This run uses the ASAP7 PDK with modified .lib files. The gates' delay, capacitance and power values were changed, so the results differ from those of the original ASAP7. The other PDK files (.lef, .gds, wire RC) are unchanged.

--- src/rtl/fan_ctrl_pkg.sv ---
// Shared level type and duty-fraction helpers for the fan speed controller.
package fan_ctrl_pkg;

  typedef enum logic [1:0] {
    LVL_OFF  = 2'd0,
    LVL_LOW  = 2'd1,
    LVL_MED  = 2'd2,
    LVL_HIGH = 2'd3
  } fan_level_t;

  localparam int unsigned DUTY_LOW_NUM = 32'd2;
  localparam int unsigned DUTY_LOW_DEN = 32'd5;
  localparam int unsigned DUTY_MED_NUM = 32'd7;
  localparam int unsigned DUTY_MED_DEN = 32'd10;

  // Intended for elaboration-time use only; the divisions must not reach hardware.
  function automatic logic [11:0] level_to_duty(input fan_level_t level, input logic [11:0] period);
    logic [31:0] w_p;
    logic [31:0] w_res;
    w_p = {20'd0, period};
    case (level)
      LVL_OFF:  w_res = 32'd0;
      LVL_LOW:  w_res = (w_p * DUTY_LOW_NUM) / DUTY_LOW_DEN;
      LVL_MED:  w_res = (w_p * DUTY_MED_NUM) / DUTY_MED_DEN;
      LVL_HIGH: w_res = w_p;
      default:  w_res = 32'd0;
    endcase
    return w_res[11:0];
  endfunction

endpackage

--- src/rtl/fan_speed_controller_pwm.sv ---
// Glitch-free PWM: duty is only adopted at the period boundary, output is registered.
module fan_pwm_generator #(
  parameter logic [11:0] PWM_PERIOD = 12'd4000
) (
  input  logic        clk_100MHz,
  input  logic        rst,
  input  logic [11:0] duty,
  output logic        pwm
);

  logic [11:0] r_pcnt;
  logic [11:0] r_duty_act;
  logic        r_pwm;
  logic        w_wrap;

  assign w_wrap = (r_pcnt == (PWM_PERIOD - 12'd1));

  // Period counter, boundary duty latch and registered compare.
  always_ff @(posedge clk_100MHz or posedge rst) begin
    if (rst) begin
      r_pcnt     <= 12'd0;
      r_duty_act <= 12'd0;
      r_pwm      <= 1'b0;
    end else begin
      r_pcnt <= w_wrap ? 12'd0 : (r_pcnt + 12'd1);
      if (w_wrap) begin
        r_duty_act <= duty;
      end
      r_pwm <= (r_pcnt < r_duty_act);
    end
  end

  assign pwm = r_pwm;

endmodule

--- src/rtl/fan_speed_controller.sv ---
// Temperature-driven fan controller: input capture, sample tick, hysteretic
// level FSM and duty ramp feeding the PWM generator.
module fan_speed_controller
  import fan_ctrl_pkg::*;
#(
  parameter logic [11:0] PWM_PERIOD   = 12'd4000,
  parameter logic [23:0] SAMPLE_TICKS = 24'd10_000_000,
  parameter logic [7:0]  T_LOW        = 8'd25,
  parameter logic [7:0]  T_MED        = 8'd30,
  parameter logic [7:0]  T_HIGH       = 8'd35,
  parameter logic [7:0]  HYST         = 8'd2,
  parameter logic [11:0] RAMP_STEP    = 12'd200
) (
  input  logic        clk_100MHz,
  input  logic        rst,
  input  logic [7:0]  temperature_c,
  output logic        pwm,
  output logic [1:0]  fan_level,
  output logic [11:0] duty,
  output logic        fan_on
);

  localparam logic [1:0] ST_OFF  = LVL_OFF;
  localparam logic [1:0] ST_LOW  = LVL_LOW;
  localparam logic [1:0] ST_MED  = LVL_MED;
  localparam logic [1:0] ST_HIGH = LVL_HIGH;

  localparam logic [11:0] DUTY_LOW = level_to_duty(LVL_LOW, PWM_PERIOD);
  localparam logic [11:0] DUTY_MED = level_to_duty(LVL_MED, PWM_PERIOD);

  // A saturated threshold of 0 can never be undercut, which disables that down step.
  localparam logic [7:0] T_LOW_DN  = (HYST > T_LOW)  ? 8'd0 : (T_LOW  - HYST);
  localparam logic [7:0] T_MED_DN  = (HYST > T_MED)  ? 8'd0 : (T_MED  - HYST);
  localparam logic [7:0] T_HIGH_DN = (HYST > T_HIGH) ? 8'd0 : (T_HIGH - HYST);

  logic [7:0]  r_sync1;
  logic [7:0]  r_sync2;
  logic [7:0]  r_temp_stable;
  logic [23:0] r_tick_cnt;
  logic        w_tick;
  logic [1:0]  r_level;
  logic [1:0]  w_level_nxt;
  logic [11:0] r_duty;
  logic [11:0] w_target;
  logic [11:0] w_delta;
  logic [11:0] w_duty_ramp;
  logic        r_fan_on;

  assign w_tick = (r_tick_cnt == (SAMPLE_TICKS - 24'd1));

  // Synchronizer plus two-cycle agreement filter on the captured temperature.
  always_ff @(posedge clk_100MHz or posedge rst) begin
    if (rst) begin
      r_sync1       <= 8'd0;
      r_sync2       <= 8'd0;
      r_temp_stable <= 8'd0;
    end else begin
      r_sync1 <= temperature_c;
      r_sync2 <= r_sync1;
      if (r_sync2 == r_sync1) begin
        r_temp_stable <= r_sync2;
      end
    end
  end

  // Sample tick counter.
  always_ff @(posedge clk_100MHz or posedge rst) begin
    if (rst) begin
      r_tick_cnt <= 24'd0;
    end else begin
      r_tick_cnt <= w_tick ? 24'd0 : (r_tick_cnt + 24'd1);
    end
  end

  // Next level: one step at most, upward on threshold, downward below threshold minus hysteresis.
  always_comb begin
    w_level_nxt = r_level;
    case (r_level)
      ST_OFF: begin
        if (r_temp_stable >= T_LOW) w_level_nxt = ST_LOW;
        else                        w_level_nxt = ST_OFF;
      end
      ST_LOW: begin
        if (r_temp_stable >= T_MED)         w_level_nxt = ST_MED;
        else if (r_temp_stable < T_LOW_DN)  w_level_nxt = ST_OFF;
        else                                w_level_nxt = ST_LOW;
      end
      ST_MED: begin
        if (r_temp_stable >= T_HIGH)        w_level_nxt = ST_HIGH;
        else if (r_temp_stable < T_MED_DN)  w_level_nxt = ST_LOW;
        else                                w_level_nxt = ST_MED;
      end
      ST_HIGH: begin
        if (r_temp_stable < T_HIGH_DN) w_level_nxt = ST_MED;
        else                           w_level_nxt = ST_HIGH;
      end
      default: w_level_nxt = ST_OFF;
    endcase
  end

  // Ramp toward the new level's target, clamped so it never overshoots.
  always_comb begin
    w_target    = 12'd0;
    w_delta     = 12'd0;
    w_duty_ramp = r_duty;
    case (w_level_nxt)
      ST_OFF:  w_target = 12'd0;
      ST_LOW:  w_target = DUTY_LOW;
      ST_MED:  w_target = DUTY_MED;
      ST_HIGH: w_target = PWM_PERIOD;
      default: w_target = 12'd0;
    endcase
    if (w_target >= r_duty) begin
      w_delta = w_target - r_duty;
      if (w_delta > RAMP_STEP) w_duty_ramp = r_duty + RAMP_STEP;
      else                     w_duty_ramp = w_target;
    end else begin
      w_delta = r_duty - w_target;
      if (w_delta > RAMP_STEP) w_duty_ramp = r_duty - RAMP_STEP;
      else                     w_duty_ramp = w_target;
    end
  end

  // Level, duty and fan_on commit together on the sample tick.
  always_ff @(posedge clk_100MHz or posedge rst) begin
    if (rst) begin
      r_level  <= ST_OFF;
      r_duty   <= 12'd0;
      r_fan_on <= 1'b0;
    end else if (w_tick) begin
      r_level  <= w_level_nxt;
      r_duty   <= w_duty_ramp;
      r_fan_on <= (w_duty_ramp != 12'd0);
    end
  end

  fan_pwm_generator #(
    .PWM_PERIOD(PWM_PERIOD)
  ) u_pwm (
    .clk_100MHz(clk_100MHz),
    .rst       (rst),
    .duty      (r_duty),
    .pwm       (pwm)
  );

  assign fan_level = r_level;
  assign duty      = r_duty;
  assign fan_on    = r_fan_on;

endmodule

--- config.mk ---
export PLATFORM = asap7
export DESIGN_NAME = fan_speed_controller
export DESIGN_NICKNAME = d
export VERILOG_FILES = /design/src/rtl/fan_ctrl_pkg.sv /design/src/rtl/fan_speed_controller_pwm.sv /design/src/rtl/fan_speed_controller.sv
export SDC_FILE = /design/constraint.sdc
export NUM_CORES = 1
export LEC_CHECK = 0
export BC_NLDM_LIB_FILES = /design/modified/asap7sc7p5t_AO_RVT_FF_nldm_211120.lib /design/modified/asap7sc7p5t_INVBUF_RVT_FF_nldm_220122.lib /design/modified/asap7sc7p5t_OA_RVT_FF_nldm_211120.lib /design/modified/asap7sc7p5t_SIMPLE_RVT_FF_nldm_211120.lib /design/modified/asap7sc7p5t_SEQ_RVT_FF_nldm_220123.lib
export BUFFER_PORTS_ARGS = -buffer_cell BUFx2_ASAP7_75t_R
export CORE_ASPECT_RATIO = 0.9
export CORE_UTILIZATION = 50
export CORNER = BC
export CTS_BUF_LIST = BUFx4_ASAP7_75t_R
export CTS_CLUSTER_SIZE = 16
export DETAILED_ROUTE_END_ITERATION = 10
export PLACE_DENSITY_LB_ADDON = 0.12
export REMOVE_ABC_BUFFERS = 1
export SLEW_MARGIN = 5
export SYNTH_ARGS = -nofsm -noshare
export SYNTH_HDL_FRONTEND = slang
export SYNTH_SLANG_ARGS = --single-unit
--- constraint.sdc ---
# times in ps, capacitances in fF
create_clock -name clk_100MHz -period 810 [get_ports clk_100MHz]
set_input_delay 202.5 -clock clk_100MHz [delete_from_list [all_inputs] [get_ports clk_100MHz]]
set_output_delay 202.5 -clock clk_100MHz [all_outputs]
set_load 1 [all_outputs]
--- asap7_excerpts/config.mk ---
# Excerpt of asap7/config.mk
# The design's config.mk overrides what is set with ?=.
export DONT_USE_CELLS          = *x1p*_ASAP7* *xp*_ASAP7*
export DONT_USE_CELLS          += SDF* ICG*
export IO_PLACER_H             ?= M4
export IO_PLACER_V             ?= M5
export PLACE_DENSITY ?= 0.60
export MIN_ROUTING_LAYER       ?= M2
export MIN_CLK_ROUTING_LAYER   ?= M4
export MAX_ROUTING_LAYER       ?= M7
--- asap7_excerpts/tech.lef ---
# Excerpt of asap7/lef/asap7_tech_1x_201209.lef
LAYER M1
  TYPE ROUTING ;
  DIRECTION VERTICAL ;
  PITCH 0.036 ;
  WIDTH 0.018 ;
END M1
LAYER M2
  TYPE ROUTING ;
  DIRECTION HORIZONTAL ;
  WIDTH 0.018 ;
  PITCH 0.045 0.036 ;
END M2
LAYER M3
  TYPE ROUTING ;
  DIRECTION VERTICAL ;
  PITCH 0.036 ;
  WIDTH 0.018 ;
END M3
LAYER M4
  TYPE ROUTING ;
  DIRECTION HORIZONTAL ;
  PITCH 0.048 ;
  WIDTH 0.024 ;
END M4
LAYER M5
  TYPE ROUTING ;
  DIRECTION VERTICAL ;
  PITCH 0.048 ;
  WIDTH 0.024 ;
END M5
LAYER M6
  TYPE ROUTING ;
  DIRECTION HORIZONTAL ;
  PITCH 0.064 ;
  WIDTH 0.032 ;
END M6
LAYER M7
  TYPE ROUTING ;
  DIRECTION VERTICAL ;
  PITCH 0.064 ;
  WIDTH 0.032 ;
  TYPE ROUTING ;
  DIRECTION VERTICAL ;
END M7
# Excerpt of asap7/lef/asap7sc7p5t_28_R_1x_220121a.lef
SITE asap7sc7p5t
  CLASS CORE ;
  SIZE 0.054 BY 0.270 ;
END asap7sc7p5t
--- asap7_excerpts/setRC.tcl ---
# Excerpt of asap7/setRC.tcl
# Resistance in kohm and capacitance in fF, per um of wire. Final timing uses extracted values instead.
set_layer_rc -layer M2 -resistance 4.62311E-02 -capacitance 1.84542E-01
set_layer_rc -layer M3 -resistance 3.63251E-02 -capacitance 1.53955E-01
set_layer_rc -layer M4 -resistance 2.03083E-02 -capacitance 1.89434E-01
set_layer_rc -layer M5 -resistance 1.93005E-02 -capacitance 1.71593E-01
set_layer_rc -layer M6 -resistance 1.18619E-02 -capacitance 1.76146E-01
set_layer_rc -layer M7 -resistance 1.25311E-02 -capacitance 1.47030E-01
set_wire_rc -signal -resistance 3.23151E-02 -capacitance 1.73323E-01
set_wire_rc -clock -resistance 5.13971E-02 -capacitance 1.44549E-01
--- asap7_excerpts/modified/cells.lib ---
/* modified .lib: these are not the original PDK's values */
/* An excerpt, not the whole library; the values are the modified ones that the flow read. It holds,
   for a selection of cell families, the type with the most total area after synthesis of run 1. It
   also covers part of the worst setup path after layout of run 1. Some of that path's arcs have
   their delay table, with only the index points near the path's slews and loads. Where several
   tables fit an arc's edges, the slowest sets its delay; tables that set no delay on this path are
   left out. The other tables are samples, cut to their first index points. All files have the units
   and conditions of the first. Other cells, attributes and tables are omitted. */
/* /design/modified/asap7sc7p5t_AO_RVT_FF_nldm_211120.lib (modified) */
library (asap7sc7p5t_AO_RVT_FF_nldm_211120) {
  delay_model : table_lookup;
  capacitive_load_unit (1,ff);
  leakage_power_unit : "1pW";
  time_unit : "1ps";
  voltage_unit : "1V";
  nom_voltage : 0.77;
  lu_table_template (delay_template_7x7_x1) {
    variable_1 : input_net_transition;
    variable_2 : total_output_net_capacitance;
  }
  cell (AO21x1_ASAP7_75t_R) {
    area : 0.08748;
    leakage_power () {
      value : 92.6771;
    }
    pin (Y) {
      direction : output;
      function : "(A1 * A2) + (B)";
      timing () {
        related_pin : "A2";
        timing_sense : positive_unate;
        timing_type : combinational;
        cell_rise (delay_template_7x7_x1) {
          index_1 ("80, 160");
          index_2 ("2.88, 5.76, 11.52, 23.04");
          values ( \
            "31.6474, 40.1925, 57.0258, 90.5786", \
            "36.9335, 45.4891, 62.1459, 95.4913" \
          );
        }
      }
    }
    pin (A1) {
      direction : input;
      capacitance : 0.688209;
    }
    pin (A2) {
      direction : input;
      capacitance : 0.703932;
    }
    pin (B) {
      direction : input;
      capacitance : 0.704254;
    }
  }
}
/* /design/modified/asap7sc7p5t_INVBUF_RVT_FF_nldm_220122.lib (modified) */
library (asap7sc7p5t_INVBUF_RVT_FF_nldm_211120) {
  lu_table_template (delay_template_7x7_x1) {
    variable_1 : input_net_transition;
    variable_2 : total_output_net_capacitance;
  }
  cell (BUFx2_ASAP7_75t_R) {
    area : 0.0729;
    leakage_power () {
      value : 64.3642;
    }
    pin (Y) {
      direction : output;
      function : "A";
      timing () {
        related_pin : "A";
        timing_sense : positive_unate;
        timing_type : combinational;
        cell_rise (delay_template_7x7_x1) {
          index_1 ("5, 10");
          index_2 ("1.44, 2.88");
          values ( \
            "15.6563, 18.4779", \
            "17.5375, 20.3519" \
          );
        }
      }
    }
    pin (A) {
      direction : input;
      capacitance : 0.496256;
    }
  }
  cell (INVx1_ASAP7_75t_R) {
    area : 0.04374;
    leakage_power () {
      value : 27.0714;
    }
    pin (Y) {
      direction : output;
      function : "!A";
      timing () {
        related_pin : "A";
        timing_sense : negative_unate;
        timing_type : combinational;
        cell_rise (delay_template_7x7_x1) {
          index_1 ("5, 10, 20");
          index_2 ("0.72, 1.44");
          values ( \
            "7.31025, 10.0899", \
            "9.39056, 12.4568", \
            "12.3346, 16.4075" \
          );
        }
      }
    }
    pin (A) {
      direction : input;
      capacitance : 0.840971;
    }
  }
}
/* /design/modified/asap7sc7p5t_OA_RVT_FF_nldm_211120.lib (modified) */
library (asap7sc7p5t_OA_RVT_FF_nldm_211120) {
  lu_table_template (delay_template_7x7_x1) {
    variable_1 : input_net_transition;
    variable_2 : total_output_net_capacitance;
  }
  power_lut_template (power_template_7x7_x1) {
    variable_1 : input_transition_time;
    variable_2 : total_output_net_capacitance;
  }
  cell (OA211x2_ASAP7_75t_R) {
    area : 0.11664;
    pin (Y) {
      direction : output;
      function : "(A1 * B * C) + (A2 * B * C)";
      timing () {
        related_pin : "B";
        timing_sense : positive_unate;
        timing_type : combinational;
        when : "(A1 * A2 * C)";
        cell_fall (delay_template_7x7_x1) {
          index_1 ("10, 20, 40, 80");
          index_2 ("1.44, 2.88");
          values ( \
            "41.8179, 46.2464", \
            "46.6346, 51.0693", \
            "57.3531, 61.7381", \
            "74.972, 79.6955" \
          );
        }
      }
    }
    pin (A1) {
      direction : input;
      capacitance : 0.633164;
    }
    pin (A2) {
      direction : input;
      capacitance : 0.66739;
    }
    pin (B) {
      direction : input;
      capacitance : 0.51131;
    }
    pin (C) {
      direction : input;
      capacitance : 0.523295;
    }
  }
  cell (OA21x2_ASAP7_75t_R) {
    area : 0.10206;
    leakage_power () {
      value : 68.6679;
    }
    pin (Y) {
      direction : output;
      function : "(A1 * B) + (A2 * B)";
      internal_power () {
        related_pin : "B";
        when : "(!A1 * A2)";
        rise_power (power_template_7x7_x1) {
          index_1 ("5, 10");
          index_2 ("1.44, 2.88, 5.76");
          values ( \
            "0.318384, 0.333118, 0.349537", \
            "0.309732, 0.323489, 0.34078" \
          );
        }
      }
    }
    pin (A1) {
      direction : input;
      capacitance : 0.723478;
    }
    pin (A2) {
      direction : input;
      capacitance : 0.758733;
    }
    pin (B) {
      direction : input;
      capacitance : 0.744496;
    }
  }
}
/* /design/modified/asap7sc7p5t_SIMPLE_RVT_FF_nldm_211120.lib (modified) */
library (asap7sc7p5t_SIMPLE_RVT_FF_nldm_250407) {
  lu_table_template (delay_template_7x7) {
    variable_1 : input_net_transition;
    variable_2 : total_output_net_capacitance;
  }
  power_lut_template (power_template_7x7) {
    variable_1 : input_transition_time;
    variable_2 : total_output_net_capacitance;
  }
  cell (AND3x1_ASAP7_75t_R) {
    area : 0.08748;
    cell_leakage_power : 68.3512;
    leakage_power () {
      value : 68.3512;
    }
    pin (Y) {
      direction : output;
      function : "(A * B * C)";
    }
    pin (A) {
      direction : input;
      capacitance : 0.744787;
    }
    pin (B) {
      direction : input;
      capacitance : 0.69819;
    }
    pin (C) {
      direction : input;
      capacitance : 0.735775;
    }
  }
  cell (AND4x2_ASAP7_75t_R) {
    area : 0.11664;
    pin (Y) {
      direction : output;
      function : "(A * B * C * D)";
      timing () {
        related_pin : "B";
        timing_sense : positive_unate;
        timing_type : combinational;
        cell_fall (delay_template_7x7) {
          index_1 ("10, 20, 40");
          index_2 ("11.52, 23.04");
          values ( \
            "41.1525, 61.5898", \
            "45.9397, 66.3963", \
            "53.1211, 73.5783" \
          );
        }
      }
    }
    pin (A) {
      direction : input;
      capacitance : 0.748807;
    }
    pin (B) {
      direction : input;
      capacitance : 0.699552;
    }
    pin (C) {
      direction : input;
      capacitance : 0.696958;
    }
    pin (D) {
      direction : input;
      capacitance : 0.717172;
    }
  }
  cell (MAJx2_ASAP7_75t_R) {
    area : 0.13122;
    cell_leakage_power : 119.145;
    leakage_power () {
      value : 119.145;
    }
    pin (Y) {
      direction : output;
      function : "(A * B) + (A * C) + (B * C)";
      timing () {
        related_pin : "A";
        timing_sense : positive_unate;
        timing_type : combinational;
        cell_rise (delay_template_7x7) {
          index_1 ("5, 10");
          index_2 ("1.44, 2.88");
          values ( \
            "14.5688, 16.8228", \
            "15.835, 18.0856" \
          );
        }
      }
    }
    pin (A) {
      direction : input;
      capacitance : 0.574277;
    }
    pin (B) {
      direction : input;
      capacitance : 1.08811;
    }
    pin (C) {
      direction : input;
      capacitance : 0.937042;
    }
  }
  cell (NAND2x1_ASAP7_75t_R) {
    area : 0.08748;
    cell_leakage_power : 89.818;
    leakage_power () {
      value : 89.818;
    }
    pin (Y) {
      direction : output;
      function : "(!A) + (!B)";
      timing () {
        related_pin : "B";
        timing_sense : negative_unate;
        timing_type : combinational;
        cell_rise (delay_template_7x7) {
          index_1 ("40, 80, 160");
          index_2 ("2.88, 5.76");
          values ( \
            "28.7266, 40.177", \
            "38.6621, 53.8191", \
            "53.1654, 73.113" \
          );
        }
      }
    }
    pin (A) {
      direction : input;
      capacitance : 1.21925;
    }
    pin (B) {
      direction : input;
      capacitance : 1.22102;
    }
  }
  cell (NOR2x1_ASAP7_75t_R) {
    area : 0.08748;
    cell_leakage_power : 29.3587;
    leakage_power () {
      value : 29.3587;
    }
    pin (Y) {
      direction : output;
      function : "(!A * !B)";
      timing () {
        related_pin : "A";
        timing_sense : negative_unate;
        timing_type : combinational;
        cell_rise (delay_template_7x7) {
          index_1 ("5, 10");
          index_2 ("0.72, 1.44");
          values ( \
            "9.40427, 12.0226", \
            "11.0935, 13.7954" \
          );
        }
      }
    }
    pin (A) {
      direction : input;
      capacitance : 0.947813;
    }
    pin (B) {
      direction : input;
      capacitance : 0.960645;
    }
  }
  cell (OR3x1_ASAP7_75t_R) {
    area : 0.08748;
    cell_leakage_power : 71.3506;
    leakage_power () {
      value : 71.3506;
    }
    pin (Y) {
      direction : output;
      function : "(A) + (B) + (C)";
    }
    pin (A) {
      direction : input;
      capacitance : 0.581789;
    }
    pin (B) {
      direction : input;
      capacitance : 0.545736;
    }
    pin (C) {
      direction : input;
      capacitance : 0.575179;
    }
  }
  cell (OR4x1_ASAP7_75t_R) {
    area : 0.10206;
    pin (Y) {
      direction : output;
      function : "(A) + (B) + (C) + (D)";
      timing () {
        related_pin : "C";
        timing_sense : positive_unate;
        timing_type : combinational;
        cell_fall (delay_template_7x7) {
          index_1 ("10, 20, 40");
          index_2 ("1.44, 2.88");
          values ( \
            "44.5989, 51.899", \
            "47.3322, 54.6327", \
            "52.1116, 59.5036" \
          );
        }
      }
    }
    pin (A) {
      direction : input;
      capacitance : 0.584668;
    }
    pin (B) {
      direction : input;
      capacitance : 0.546144;
    }
    pin (C) {
      direction : input;
      capacitance : 0.544977;
    }
    pin (D) {
      direction : input;
      capacitance : 0.561094;
    }
  }
  cell (TIEHIx1_ASAP7_75t_R) {
    area : 0.04374;
    cell_leakage_power : 0.977276;
    leakage_power () {
      value : 0.977276;
    }
    pin (H) {
      direction : output;
      function : "1";
    }
  }
  cell (XNOR2x2_ASAP7_75t_R) {
    area : 0.16038;
    cell_leakage_power : 128.123;
    leakage_power () {
      value : 128.123;
    }
    pin (Y) {
      direction : output;
      function : "(A * B) + (!A * !B)";
      timing () {
        related_pin : "A";
        timing_sense : non_unate;
        timing_type : combinational;
        cell_rise (delay_template_7x7) {
          index_1 ("5, 10, 20");
          index_2 ("1.44, 2.88, 5.76");
          values ( \
            "18.0397, 20.0123, 23.5539", \
            "19.0449, 21.0222, 24.5603", \
            "20.8042, 22.779, 26.3262" \
          );
        }
      }
      internal_power () {
        related_pin : "B";
        rise_power (power_template_7x7) {
          index_1 ("5, 10");
          index_2 ("1.44, 2.88, 5.76");
          values ( \
            "1.56314, 1.58781, 1.60874", \
            "1.5482, 1.5714, 1.59361" \
          );
        }
      }
    }
    pin (A) {
      direction : input;
      capacitance : 1.04977;
    }
    pin (B) {
      direction : input;
      capacitance : 0.98391;
    }
  }
}
/* /design/modified/asap7sc7p5t_SEQ_RVT_FF_nldm_220123.lib (modified) */
library (asap7sc7p5t_SEQ_RVT_FF_nldm_220123) {
  lu_table_template (delay_template_7x7) {
    variable_1 : input_net_transition;
    variable_2 : total_output_net_capacitance;
  }
  power_lut_template (passive_power_template_7x1) {
    variable_1 : input_transition_time;
  }
  cell (DFFASRHQNx1_ASAP7_75t_R) {
    area : 0.37908;
    leakage_power () {
      value : 135.376;
    }
    pin (QN) {
      direction : output;
      function : "IQN";
      timing () {
        related_pin : "CLK";
        timing_sense : non_unate;
        timing_type : rising_edge;
        cell_fall (delay_template_7x7) {
          index_1 ("20, 40");
          index_2 ("5.76, 11.52, 23.04");
          values ( \
            "76.5198, 96.0907, 130.997", \
            "81.743, 101.326, 136.275" \
          );
        }
      }
    }
    pin (CLK) {
      direction : input;
      capacitance : 0.603782;
      internal_power () {
        when : "(!D * !RESETN * !SETN * !QN)";
        rise_power (passive_power_template_7x1) {
          index_1 ("5, 10, 20");
          values ( \
            "0.58203, 0.573608, 0.565451" \
          );
        }
      }
    }
    pin (D) {
      direction : input;
      capacitance : 0.748115;
    }
    pin (RESETN) {
      direction : input;
      capacitance : 0.963491;
    }
    pin (SETN) {
      direction : input;
      capacitance : 1.39735;
    }
    ff (IQN,IQNN) {
      clear : "!SETN";
      clocked_on : "CLK";
      next_state : "!D";
      preset : "!RESETN";
    }
  }
}
(results with the modified .lib)
# ---- Use of the excerpt's cells after synthesis of run 1
# cell_type n area_um2
set synth_cell_usage {}
lappend synth_cell_usage {DFFASRHQNx1 88 33.359}
lappend synth_cell_usage {XNOR2x2 28 4.491}
lappend synth_cell_usage {OA21x2 35 3.572}
lappend synth_cell_usage {NAND2x1 39 3.412}
lappend synth_cell_usage {AND3x1 38 3.324}
lappend synth_cell_usage {AO21x1 32 2.799}
lappend synth_cell_usage {BUFx2 37 2.697}
lappend synth_cell_usage {INVx1 53 2.318}
lappend synth_cell_usage {OR3x1 26 2.274}
lappend synth_cell_usage {OA211x2 17 1.983}
lappend synth_cell_usage {NOR2x1 19 1.662}
lappend synth_cell_usage {MAJx2 12 1.575}
lappend synth_cell_usage {OR4x1 6 0.612}
lappend synth_cell_usage {AND4x2 1 0.117}
lappend synth_cell_usage {TIEHIx1 1 0.044}
lappend synth_cell_usage {{other types (31)} 200 24.422}
lappend synth_cell_usage {{all cells} 632 88.661}

# ---- Slew, load and delay along the final worst setup path of run 1
# Loads are pin plus wire capacitance. Wire resistance can move a delay away from a plain table lookup.
dict set report layout_launch {
  path_kind {register to register}
  launch_clock_arrival_ps 62.9
}
# cell_type pins edges input_wire_delay_ps in_slew_ps fanout output_load_fF cell_delay_ps out_arrival_ps
set layout_path_arcs {}
lappend layout_path_arcs {DFFASRHQNx1 CLK->QN rise->fall 0.0 30.8 7 6.98 83.2 146.1}
lappend layout_path_arcs {OR4x1 B->Y fall->fall 0.7 60.4 3 2.73 63.6 210.3}
lappend layout_path_arcs {OA211x2 B->Y fall->fall 0.3 33.1 2 1.84 54.8 265.4}
lappend layout_path_arcs {AOI211x1 A2->Y fall->rise 0.1 18.8 16 15.24 72.8 338.3}
lappend layout_path_arcs {AO21x1 A2->Y rise->rise 2.2 156.1 10 10.54 58.4 399.0}
lappend layout_path_arcs {OAI22x1 B2->Y rise->fall 0.6 75.7 2 2.08 27.6 427.2}
lappend layout_path_arcs {OA21x2 A2->Y fall->fall 0.1 39.5 1 0.63 37.6 465.0}
lappend layout_path_arcs {OR4x1 C->Y fall->fall 0.0 10.9 1 1.60 45.6 510.6}
lappend layout_path_arcs {OA221x2 C->Y fall->fall 0.2 22.9 1 0.81 34.3 545.1}
lappend layout_path_arcs {AND4x2 B->Y fall->fall 0.1 16.4 14 14.31 47.2 592.4}
lappend layout_path_arcs {NAND2x1 B->Y fall->rise 4.1 63.6 3 3.39 36.8 633.3}
lappend layout_path_arcs {AND4x1 D->Y rise->rise 0.6 44.9 1 0.95 39.3 673.2}
lappend layout_path_arcs {AO21x1 B->Y rise->rise 0.1 19.6 1 0.96 16.0 689.2}
dict set report layout_capture {
  arrival_time_ps 689.3
  required_time_ps 856.5
  slack_ps 167.2
}

(results with the modified .lib)
==> reports/qor.yml, run 1 <==
drt:
  finalWirelength_um: 1660
  first_iter_violations: 148
  drtPass1Iterations: 4
  avgViaCountPerCell: 7.55
  ant_nets: 0
  drc: 0
  wl_per_cell_um: 2.06
  route.vias.total: 6107
clock_network:
  htreeDepth: 3
  cts_sinks: 88
  insertion_delay_ps: 64
  clk_root_buffer_cell: "BUFx4"
  numCtsBuffers: 9
  cts.repair.resized: 0
  cts_setup_buffers: 0
  cts_hold_buf: 0
  cts_tree: "built"
  clkTransAtPathRegs_ps: 34
  cts_buffer_depth: 2
placement:
  portBuffers: 25
  dp_hpwl_um: 1200
  gp_congestion: 0.615
  place_area_um2: 93.7
yosys:
  synth_ff_type: "DFFASRHQNx1"
  synth_seq_area_share_pct: 37.6
  synth.ff_latch_count: 88
  syn_area_per_cell_um2: 0.140
  synth_cells: 632
  syn-cell-area_um2: 88.7
  async_flop_share_pct: 100
  yosysWarnings: 1
  synth.distinct_cells: 46
power_and_ir_drop:
  p_leak_nw: 46.8
  switching_power_mw: 0.194
  pwr-share-seq_pct: 36.9
  pwr-share-comb_pct: 38.1
  internal_power_mw: 0.343
  p_clk_share_pct: 25.0
  power_density_mw_per_mm2: 5570
  switching_share_pct: 36.1
  ir_drop_v: 0.00150
global_route:
  grt_pass1_wl_um: 2690
  grt_max_degree: 60
  grt_pass1_vias: 5427
  use_m4_pct: 1.98
  gr-total-overflow: 0
  grt.busiest_layer: "M2"
  grtUsagem2_pct: 21.0
  globalRoutem3Util_pct: 17.6
  track_usage_pct: 8.72
critical_path:
  required_ps: 856
  worst-setup-path-type: "reg2reg"
  crit_chain: "OR4x1, OA211x2, AOI211x1, AO21x1, OAI22x1, OA21x2, OR4x1, OA221x2, AND4x2, NAND2x1, AND4x1, AO21x1"
  cp.arrival_ps: 689
  slowest_stage: "DFFASRHQNx1"
  crit_fanout: 16
  slowest_delay_ps: 83
  cp-end-kind: "flop"
  worst_setup_path_start_kind: "flop"
floorplan:
  die_area_um2: 235
  die_h_um: 14.6
  fp.dieW_um: 16.0
  io_pins: 26
  start_util_pct: 51.0
  core-area_um2: 174
  num_rows: 46
cells_and_area:
  multiInputGateArea_um2: 49.4
  areaGrowthSynthToFinish_pct: 8.58
  nets: 722
  antenna_cells: 0
  nFillCells: 921
  fin_area_um2: 96.3
  drive_gt1_share_pct: 32.5
  final_cell_mix: "88 x DFFASRHQNx1, 88 x TIEHIx1, 52 x INVx1"
  layout.area.seq_um2: 33.4
timing:
  period_share_pct: 79.4
  final_max_slew_viol_count: 0
  hold_viol: 0
  fin_worst_skew_ps: 6.19
  slew_headroom_pct: 26.9
  worstMarginPinSlew_ps: 234
  tns_ps: 0
  finalSetupViolations: 0
  rsz0062_at_grt: "no"
  fmax_mhz: 1560
  min_period_ps: 643
outcome:
  status: "finished, final reports clean"
job:
  cap_violations: 0
worst_hold_path:
  hold_class: "reg2reg"
[layout make-up]
| class | instances | share of cell area [%] |
|---|---|---|
| multi-input combinational | 445 | 51.3 |
| sequential | 88 | 34.7 |
| timing repair buffer | 27 | 2.07 |
| clock buffer | 9 | 0.954 |
| inverter | 53 | 2.44 |
| tap | 92 | 2.79 |
| tie | 88 | 4.00 |
| clock inverter | 7 | 1.76 |
[state kept, by name, summed over array words and instances (netlist names)]
register / count
u_pwm.pwm: 1
fan_on: 1
r_sync2: 8
u_pwm.r_duty_act: 12
duty: 12
fan_level: 2
r_tick_cnt: 24
r_temp_stable: 8
u_pwm.r_pcnt: 12
r_sync1: 8
[cell usage after synthesis, types with 2 or more instances]
cell type	count	share of area, %
AND3x1	38	3.7
DFFASRHQNx1	88	38
BUFx6f	2	0.33
AO22x1	5	0.74
NOR3x1	5	0.90
NOR2x1	19	1.9
XOR2x2	15	2.7
XNOR2x2	28	5.1
AO32x1	5	0.66
OAI21x1	14	1.8
OR4x1	6	0.69
AOI221x1	4	0.92
AO21x1	32	3.2
AND4x1	13	1.5
OR3x2	6	0.69
OA221x2	3	0.79
OA22x2	5	0.82
BUFx3	6	0.59
AO222x2	2	0.39
OR3x1	26	2.6
AOI22x1	5	0.82
AND2x2	34	3.4
AOI211x1	7	1.4
NAND2x1	39	3.8
AO221x1	8	1.3
INVx1	53	2.6
AND5x1	7	0.92
AOI21x1	17	2.2
OR5x1	3	0.39
OA21x2	35	4.0
OR3x4	3	0.44
OR2x2	22	2.2
BUFx2	37	3.0
OA211x2	17	2.2
MAJx2	12	1.8
[path summary, 6_finish.rpt]
| kind | start | to | slack [ps] | depth (start not counted) |
|---|---|---|---|---|
| max | r_temp_stable[2] | duty[3] | 167 | 12 |
| min | r_sync1[1] | r_sync2[1] | 49 | 1 |
| max reg2reg | r_temp_stable[2] | duty[3] | 167 | 12 |
| min reg2reg | r_sync1[1] | r_sync2[1] | 49 | 1 |
| max in group asynchronous | rst | duty[9] | 498 | 3 |
| min in group asynchronous | rst | u_pwm.r_pcnt[0] | 167 | 2 |
[power groups by stage]
stage	logic, mW	registers (mW)	clock network, mW
after floorplan	0.182	0.204	0
after global placement	0.201	0.204	0
after detailed placement	0.201	0.204	0
after CTS	0.202	0.198	0.137
after global routing	0.210	0.199	0.141
final	0.204	0.198	0.134
[per-stage QoR]
| stage | hold slack (ps) | utilization [%] | cells | setup WS [ps] | power [mW] |
|---|---|---|---|---|---|
| floorplan | 48.3 | - | 674 | 211 | 0.386 |
| global placement | 49.7 | 53.9 | 793 | 187 | 0.405 |
| detailed placement | 50.8 | 53.9 | 793 | 180 | 0.405 |
| CTS | 50.1 | 55.4 | 809 | 174 | 0.537 |
| global route | 50.7 | 55.4 | 809 | 153 | 0.550 |
| finish | 49.0 | 55.4 | 809 | 167 | 0.537 |
[logic make-up after synthesis]
kind of cell,after synthesis,share of synthesized area [%]
other,1,0.0493
xor gates and xnor gates,44,7.98
adders and majority gates,12,1.78
AOI/OAI and AO/OA,162,21.9
and+or+nand+nor,227,24.1
DFF,88,37.6
buffers and inverters,98,6.58
[worst max-delay path, delay by kind of cell (launching register included)]
kind | cells | cell delay [ps]
compound gates | 7 | 302
flops | 1 | 83
simple gates | 5 | 232
[routing by layer]
metal | part of all wire (%) | vias up | wire [µm]
M3 | 50 | 316 | 836
M7 | 0 | - | 0
M1 | - | 2284 | -
M5 | 1.7 | 0 | 29
M2 | 40 | 3470 | 669
M6 | 0 | 0 | 0
M4 | 7.7 | 37 | 128
Note: power is estimated with default switching activity, not from simulation.
==> run 2: changes to the inputs <==
clock period = 544 ps   (was 810 ps; I/O delays follow)
(results with the modified .lib)
==> run 2 against run 1 <==
  * The run now ends with setup timing unresolved
  * Register-to-register slack worse by 170 ps
  * First-iteration DRC count unchanged
  * Fmax is 18% higher
  * Power rose by 63%
  * Final area is 7.8% higher
  * Utilization up 4.3 points
  * Critical endpoint is now duty[9]
  * Largest power group unchanged
==> reports/qor.yml, run 2 (same netlist as run 1, synthesis figures left out) <==
critical_path:
  required_ps: 590  # -266 ps
  crit_chain: "BUFx3, AND4x1, AOI21x1, OA211x2, BUFx6f, AND4x1, OR3x1, AND3x1, AOI221x1, OA211x2, AND4x2, BUFx3, NAND2x1, OA211x2, AOI211x1"
  cp-end-kind: "flop"
  slowest_stage: "DFFASRHQNx1"
  cpMostUsedCell: "OA211x2"
  cp.arrival_ps: 593  # -97 ps
  slowest_delay_ps: 67  # -16 ps
  worst-setup-path-type: "reg2reg"
  worst_setup_path_start_kind: "flop"
  crit_fanout: 6  # -10
timing:
  rsz0062_at_grt: "yes"
  min_period_ps: 546  # -96.6 ps
  worstMarginPinSlew_ps: 119  # -115 ps
  final_max_slew_viol_count: 0  # unchanged
  finalSetupViolations: 2  # +2
  whs_ps: 49.5  # +0.465 ps
  fmax_mhz: 1830  # +18%
  tns_ps: -3.35  # -3.35 ps
  slew_headroom_pct: 62.9  # +36 points
  worst_slack_ps: -2.21  # -169 ps
  fin_worst_skew_ps: 5.35  # -0.840 ps
  hold_viol: 0  # unchanged
  period_share_pct: 100  # +21 points
floorplan:
  start_util_pct: 51.0  # unchanged
  fp.dieW_um: 16.0  # unchanged
  num_rows: 46  # unchanged
  io_pins: 26  # unchanged
  die_h_um: 14.6  # unchanged
  core-area_um2: 174  # unchanged
  die_area_um2: 235  # unchanged
global_route:
  track_usage_pct: 9.06  # +0.33 points
  grt_max_degree: 59  # -1.7%
  grt_pass1_vias: 5739  # +5.7%
  gr-total-overflow: 0  # unchanged
  grt_pass1_wl_um: 2800  # +4.1%
power_and_ir_drop:
  power_density_mw_per_mm2: 8450  # +52%
  p_leak_nw: 54.8  # +17%
  pwr-share-comb_pct: 44.3  # +6.2 points
  power.total_mw: 0.877  # +63%
  switching_share_pct: 35.0  # -1.0 points
  p_clk_share_pct: 22.9  # -2.1 points
  switching_power_mw: 0.307  # +59%
  pwr-share-seq_pct: 32.9  # -4.0 points
  internal_power_mw: 0.570  # +66%
  ir_drop_v: 0.00292  # +94%
cells_and_area:
  final_cell_mix: "88 x DFFASRHQNx1, 88 x TIEHIx1, 72 x BUFx3"
  largest_register_ffs: 24  # unchanged
  nFillCells: 930  # +0.98%
  drive_gt1_share_pct: 40.1  # +7.6 points
  top_register: "r_tick_cnt"
  antenna_cells: 0  # unchanged
  areaGrowthSynthToFinish_pct: 17.0
  nets: 799  # +11%
clock_network:
  clkTransAtPathRegs_ps: 33  # about the same
  clk_root_buffer_cell: "BUFx4"
  htreeDepth: 3  # unchanged
  insertion_delay_ps: 64  # about the same
  cts_sinks: 88  # unchanged
  numCtsBuffers: 9  # unchanged
  cts_buffer_depth: 2  # unchanged
  cts_tree: "built"
  cts_hold_buf: 0  # unchanged
placement:
  gp_congestion: 0.593  # -3.5%
  place_ws_ps: -5.13  # -185 ps
  dp_hpwl_um: 1290  # +7.7%
  portBuffers: 25  # unchanged
outcome:
  violations: "setup timing"
  status: "finished with violations"
drt:
  avgViaCountPerCell: 7.23  # -4.2%
  wl_m2_um: 655  # -2.1%
  drc: 0  # unchanged
  drtPass1Iterations: 4  # unchanged
  finalWirelength_um: 1740  # +4.7%
  route.vias.total: 6408  # +4.9%
  wl_per_cell_um: 1.97  # -4.4%
  wl_m3_um: 903  # +8.0%
  wl_m4_um: 159  # +24%
  first_iter_violations: 148  # unchanged
  ant_nets: 0  # unchanged
worst_hold_path:
  hold_class: "reg2reg"
job:
  cap_violations: 0  # unchanged
-- run 2: changes by cell type in the layout (fill, tap and decap cells not counted), moves of 2 or more --
cell / change
BUFx3: +70
BUFx6f: +6
AND3x4: +2
AND4x2: +2
NAND2x1: -2
NAND2x2: +2
-- run 2: repair_timing --
item,4_1_cts,5_1_grt
cloned,1,0
resized for setup,1,11
setup endpoints to repair,7,10
pin swaps,1,18
setup buffers,2,14
-- run 2: metal layers --
metal / part of all wire [%] / global-route usage (%)
M7: 0 / 0
M6: 0 / 0
M5: 1.4 / 1.59
M4: 9.1 / 2.01
M3: 52 / 19.1
M2: 38 / 21.1
-- run 2: stage by stage --
stage	std cells	cell area, µm²	utilization (%)
finish	886	104	59.7
global route	886	104	59.7
CTS	872	102	58.6
detailed placement	853	99.2	57.1
global placement	853	99.2	57.1
floorplan	674	89.0	-
-- run 2: power groups by stage --
stage	sequential (mW)	clock (mW)	combinational (mW)
final	0.288	0.201	0.388
after global routing	0.289	0.211	0.397
after floorplan	0.304	0	0.270
after CTS	0.288	0.203	0.361
after detailed placement	0.297	0	0.347
after global placement	0.297	0	0.346
-- run 2: cell type report --
cell class / instances / area, µm² / share of cell area (%)
clock inverters: 7 / 1.46 / 1.41
tie cells: 88 / 3.85 / 3.71
flip-flops and latches: 88 / 33.4 / 32.2
multi-input cells: 446 / 50.1 / 48.3
inverters: 53 / 2.35 / 2.26
clock buffers: 9 / 0.919 / 0.885
repair buffers: 103 / 9.00 / 8.67
well taps: 92 / 2.68 / 2.59
-- run 2: path summary, 6_finish.rpt --
| check | startpoint | end | slack, ps | depth (start not counted) |
|---|---|---|---|---|
| worst max-delay path | r_temp_stable[7] | duty[9] | -2 | 15 |
| worst min-delay path | r_sync1[5] | r_sync2[5] | 49 | 1 |
| worst max register to register | r_temp_stable[7] | duty[9] | -2 | 15 |
| worst min register to register | r_sync1[5] | r_sync2[5] | 49 | 1 |
| max in group asynchronous | rst | r_temp_stable[3] | 344 | 3 |
| min in group asynchronous | rst | u_pwm.r_pcnt[1] | 87 | 2 |
-- run 2: worst max-delay path, delay by kind of cell (launching register included) --
family / cells / cell delay (ps)
simple gates: 6 / 200
buf+inv: 3 / 69
compound gates: 6 / 190
flops: 1 / 67
==> run 3: changes to the inputs <==
PLACE_DENSITY_LB_ADDON = 0.3   (was 0.12)
(results with the modified .lib)
==> run 3 against run 2 <==
  * The flow now finishes without violations
  * Sequential power barely moved
  * Sequential share of layout area up 0.50 points
  * Clock skew shrank 0.93 ps
  * Global-route usage down 0.11 points
  * Hold slack worse by 2.4 ps
  * Fmax up 1.2%
  * Non-clock buffer count fell by 6
  * Sequential cell count stayed put
  * Final area is 1.5% lower
  * Routed wire length decreased by 1.3%
  * Cell count is 0.68% lower
  * Largest cell class unchanged
==> reports/qor.yml, run 3 (same netlist as run 1, synthesis figures left out) <==
critical_path:
  worst-setup-path-type: "reg2reg"
  r2r_setup_slack_ps: 4  # +7 ps
  required_ps: 586  # -4 ps
  worstReg2RegEnd: "duty[5]"
  cp-end-kind: "flop"
  crit_fanout: 16  # +10
  r2r_start: "r_temp_stable[3]"
  reg2reg_depth: 13  # -2
  cp.arrival_ps: 582  # -10 ps
  worst_setup_path_start_kind: "flop"
timing:
  rsz0062_at_grt: "yes"
  finalSetupViolations: 0  # -2
  final_max_slew_viol_count: 0  # unchanged
  fin_worst_skew_ps: 4.42  # -0.931 ps
  worstMarginPinSlew_ps: 240  # +121 ps
  hold_viol: 0  # unchanged
  min_period_ps: 540  # -6.61 ps
  fmax_mhz: 1850  # +1.2%
  tns_ps: 0  # +3.35 ps
  period_share_pct: 99.2  # -1.2 points
  slew_headroom_pct: 24.9  # -38 points
clock_network:
  cts_buffer_depth: 2  # unchanged
  cts_sinks: 88  # unchanged
  clk_root_buffer_cell: "BUFx4"
  insertion_delay_ps: 60  # -4 ps
  cts_tree: "built"
  numCtsBuffers: 9  # unchanged
  htreeDepth: 3  # unchanged
  clkTransAtPathRegs_ps: 26  # -8 ps
  cts_hold_buf: 0  # unchanged
cells_and_area:
  top_register: "r_tick_cnt"
  final_util_pct: 58.8  # -0.91 points
  nFillCells: 910  # -2.2%
  antenna_cells: 0  # unchanged
  nets: 793  # -0.75%
  drive_gt1_share_pct: 39.2  # -0.84 points
  areaGrowthSynthToFinish_pct: 15.2
  largest_register_ffs: 24  # unchanged
  final_cell_mix: "88 x DFFASRHQNx1, 88 x TIEHIx1, 66 x BUFx3"
drt:
  route.vias.total: 6361  # -0.73%
  drc: 0  # unchanged
  first_iter_violations: 194  # +31%
  wl_per_cell_um: 1.95  # -0.59%
  ant_nets: 0  # unchanged
  avgViaCountPerCell: 7.23  # about the same
  finalWirelength_um: 1720  # -1.3%
  drtPass1Iterations: 4  # unchanged
floorplan:
  start_util_pct: 51.0  # unchanged
  die_area_um2: 235  # unchanged
  core-area_um2: 174  # unchanged
  io_pins: 26  # unchanged
  die_h_um: 14.6  # unchanged
  num_rows: 46  # unchanged
  fp.dieW_um: 16.0  # unchanged
global_route:
  grt_pass1_wl_um: 2800  # +0.14%
  track_usage_pct: 8.95  # -0.11 points
  gr-total-overflow: 0  # unchanged
  grt_max_degree: 58  # -1.7%
  grt_pass1_vias: 5876  # +2.4%
worst_hold_path:
  hp-start: "r_sync1[2]"
  holdPathStages: 1  # unchanged
  hold_class: "reg2reg"
  holdPathEnd: "r_sync2[2]"
power_and_ir_drop:
  internal_power_mw: 0.562  # -1.4%
  switching_power_mw: 0.274  # -11%
  pwr-share-comb_pct: 46.7  # +2.4 points
  ir_drop_v: 0.00237  # -19%
  power_density_mw_per_mm2: 8180  # -3.2%
  p_clk_share_pct: 18.8  # -4.1 points
  pwr-share-seq_pct: 34.4  # +1.5 points
  p_leak_nw: 53.7  # -2.0%
  switching_share_pct: 32.8  # -2.3 points
placement:
  gp_congestion: 0.610  # +2.9%
  dp_hpwl_um: 1300  # +0.46%
  portBuffers: 25  # unchanged
outcome:
  status: "finished, final reports clean"
job:
  cap_violations: 0  # unchanged
run 3: cell count changes in the layout (fill, tap and decap cells not counted), moves of 2 or more:
| cell | previous run | this run |
|---|---|---|
| BUFx3 | 72 | 66 |
| INVx5 | 2 | 0 |
| INVx6 | 2 | 0 |
| BUFx4 | 9 | 12 |
| INVx1 | 52 | 54 |
run 3: stage by stage:
stage	std cells	total power, mW	setup slack [ps]	hold slack (ps)	instance area [µm²]
2_1_floorplan	674	0.574	-54.7	48.3	89.0
3_3_place_gp	850	0.642	6.38	49.8	99.0
3_5_place_dp	850	0.645	-0.595	51.3	99.0
4_1_cts	868	0.804	1.96	46.2	101
5_1_grt	880	0.856	-5.17	48.1	102
6_report	880	0.836	4.40	47.0	102
run 3: layout make-up:
| cell class | instances | area (µm²) | area share (%) |
|---|---|---|---|
| Clock buffer | 12 | 1.22 | 1.20 |
| Sequential cell | 88 | 33.4 | 32.7 |
| Clock inverter | 4 | 0.248 | 0.243 |
| Tap cell | 92 | 2.68 | 2.63 |
| Inverter | 53 | 2.35 | 2.30 |
| Timing Repair Buffer | 97 | 8.47 | 8.29 |
| Tie cell | 88 | 3.85 | 3.77 |
| Multi-Input combinational cell | 446 | 50.0 | 48.9 |
run 3: timing repair:
| item | in CTS | in global routing |
|---|---|---|
| pin swaps | 1 | 8 |
| gates cloned | 1 | 0 |
| endpoints found under the hold margin | 0 | 0 |
| setup buffers | 1 | 12 |
| gates resized for setup | 2 | 9 |
| setup endpoints to repair | 5 | 8 |
run 3: worst max path at each step:
stage                                 from             end  depth (start not counted)
final                     r_temp_stable[3]         duty[5]                         13
after global routing      r_temp_stable[3]         duty[5]                         13
after CTS                 r_temp_stable[3]         duty[5]                         14
after detailed placement  r_temp_stable[3]         duty[5]                         13
after global placement    r_temp_stable[7]         duty[5]                         13
after floorplan              r_tick_cnt[0]  r_tick_cnt[23]                         12
run 3: worst max-delay path, cell delays in order, from the launching register on:
cell and delay, ps:
DFFASRHQNx1 64, OR4x1 49, OA211x2 50, AOI211x1 16, BUFx6f 27, AO21x1 26, AND4x1 44, AO21x1 17
OA211x2 38, OA211x2 41, AND4x2 60, NAND2x1 19, OA211x2 51, AOI211x1 14
run 3: routing by layer:
layer  global-route usage, %  vias up  wire, µm
M6                         0        0         0
M3                      18.3      377       877
M2                      21.2     3525       655
M4                      1.96       29       157
M7                         0        -         0
M1                         -     2430         -
M5                      2.08        0        29
run 3: power by group through the flow:
stage	Sequential, mW	Clock [mW]	Combinational (mW)
floorplan	0.304	0	0.270
global placement	0.296	0	0.345
detailed placement	0.297	0	0.349
CTS	0.288	0.160	0.356
global route	0.288	0.168	0.400
finish	0.288	0.157	0.391
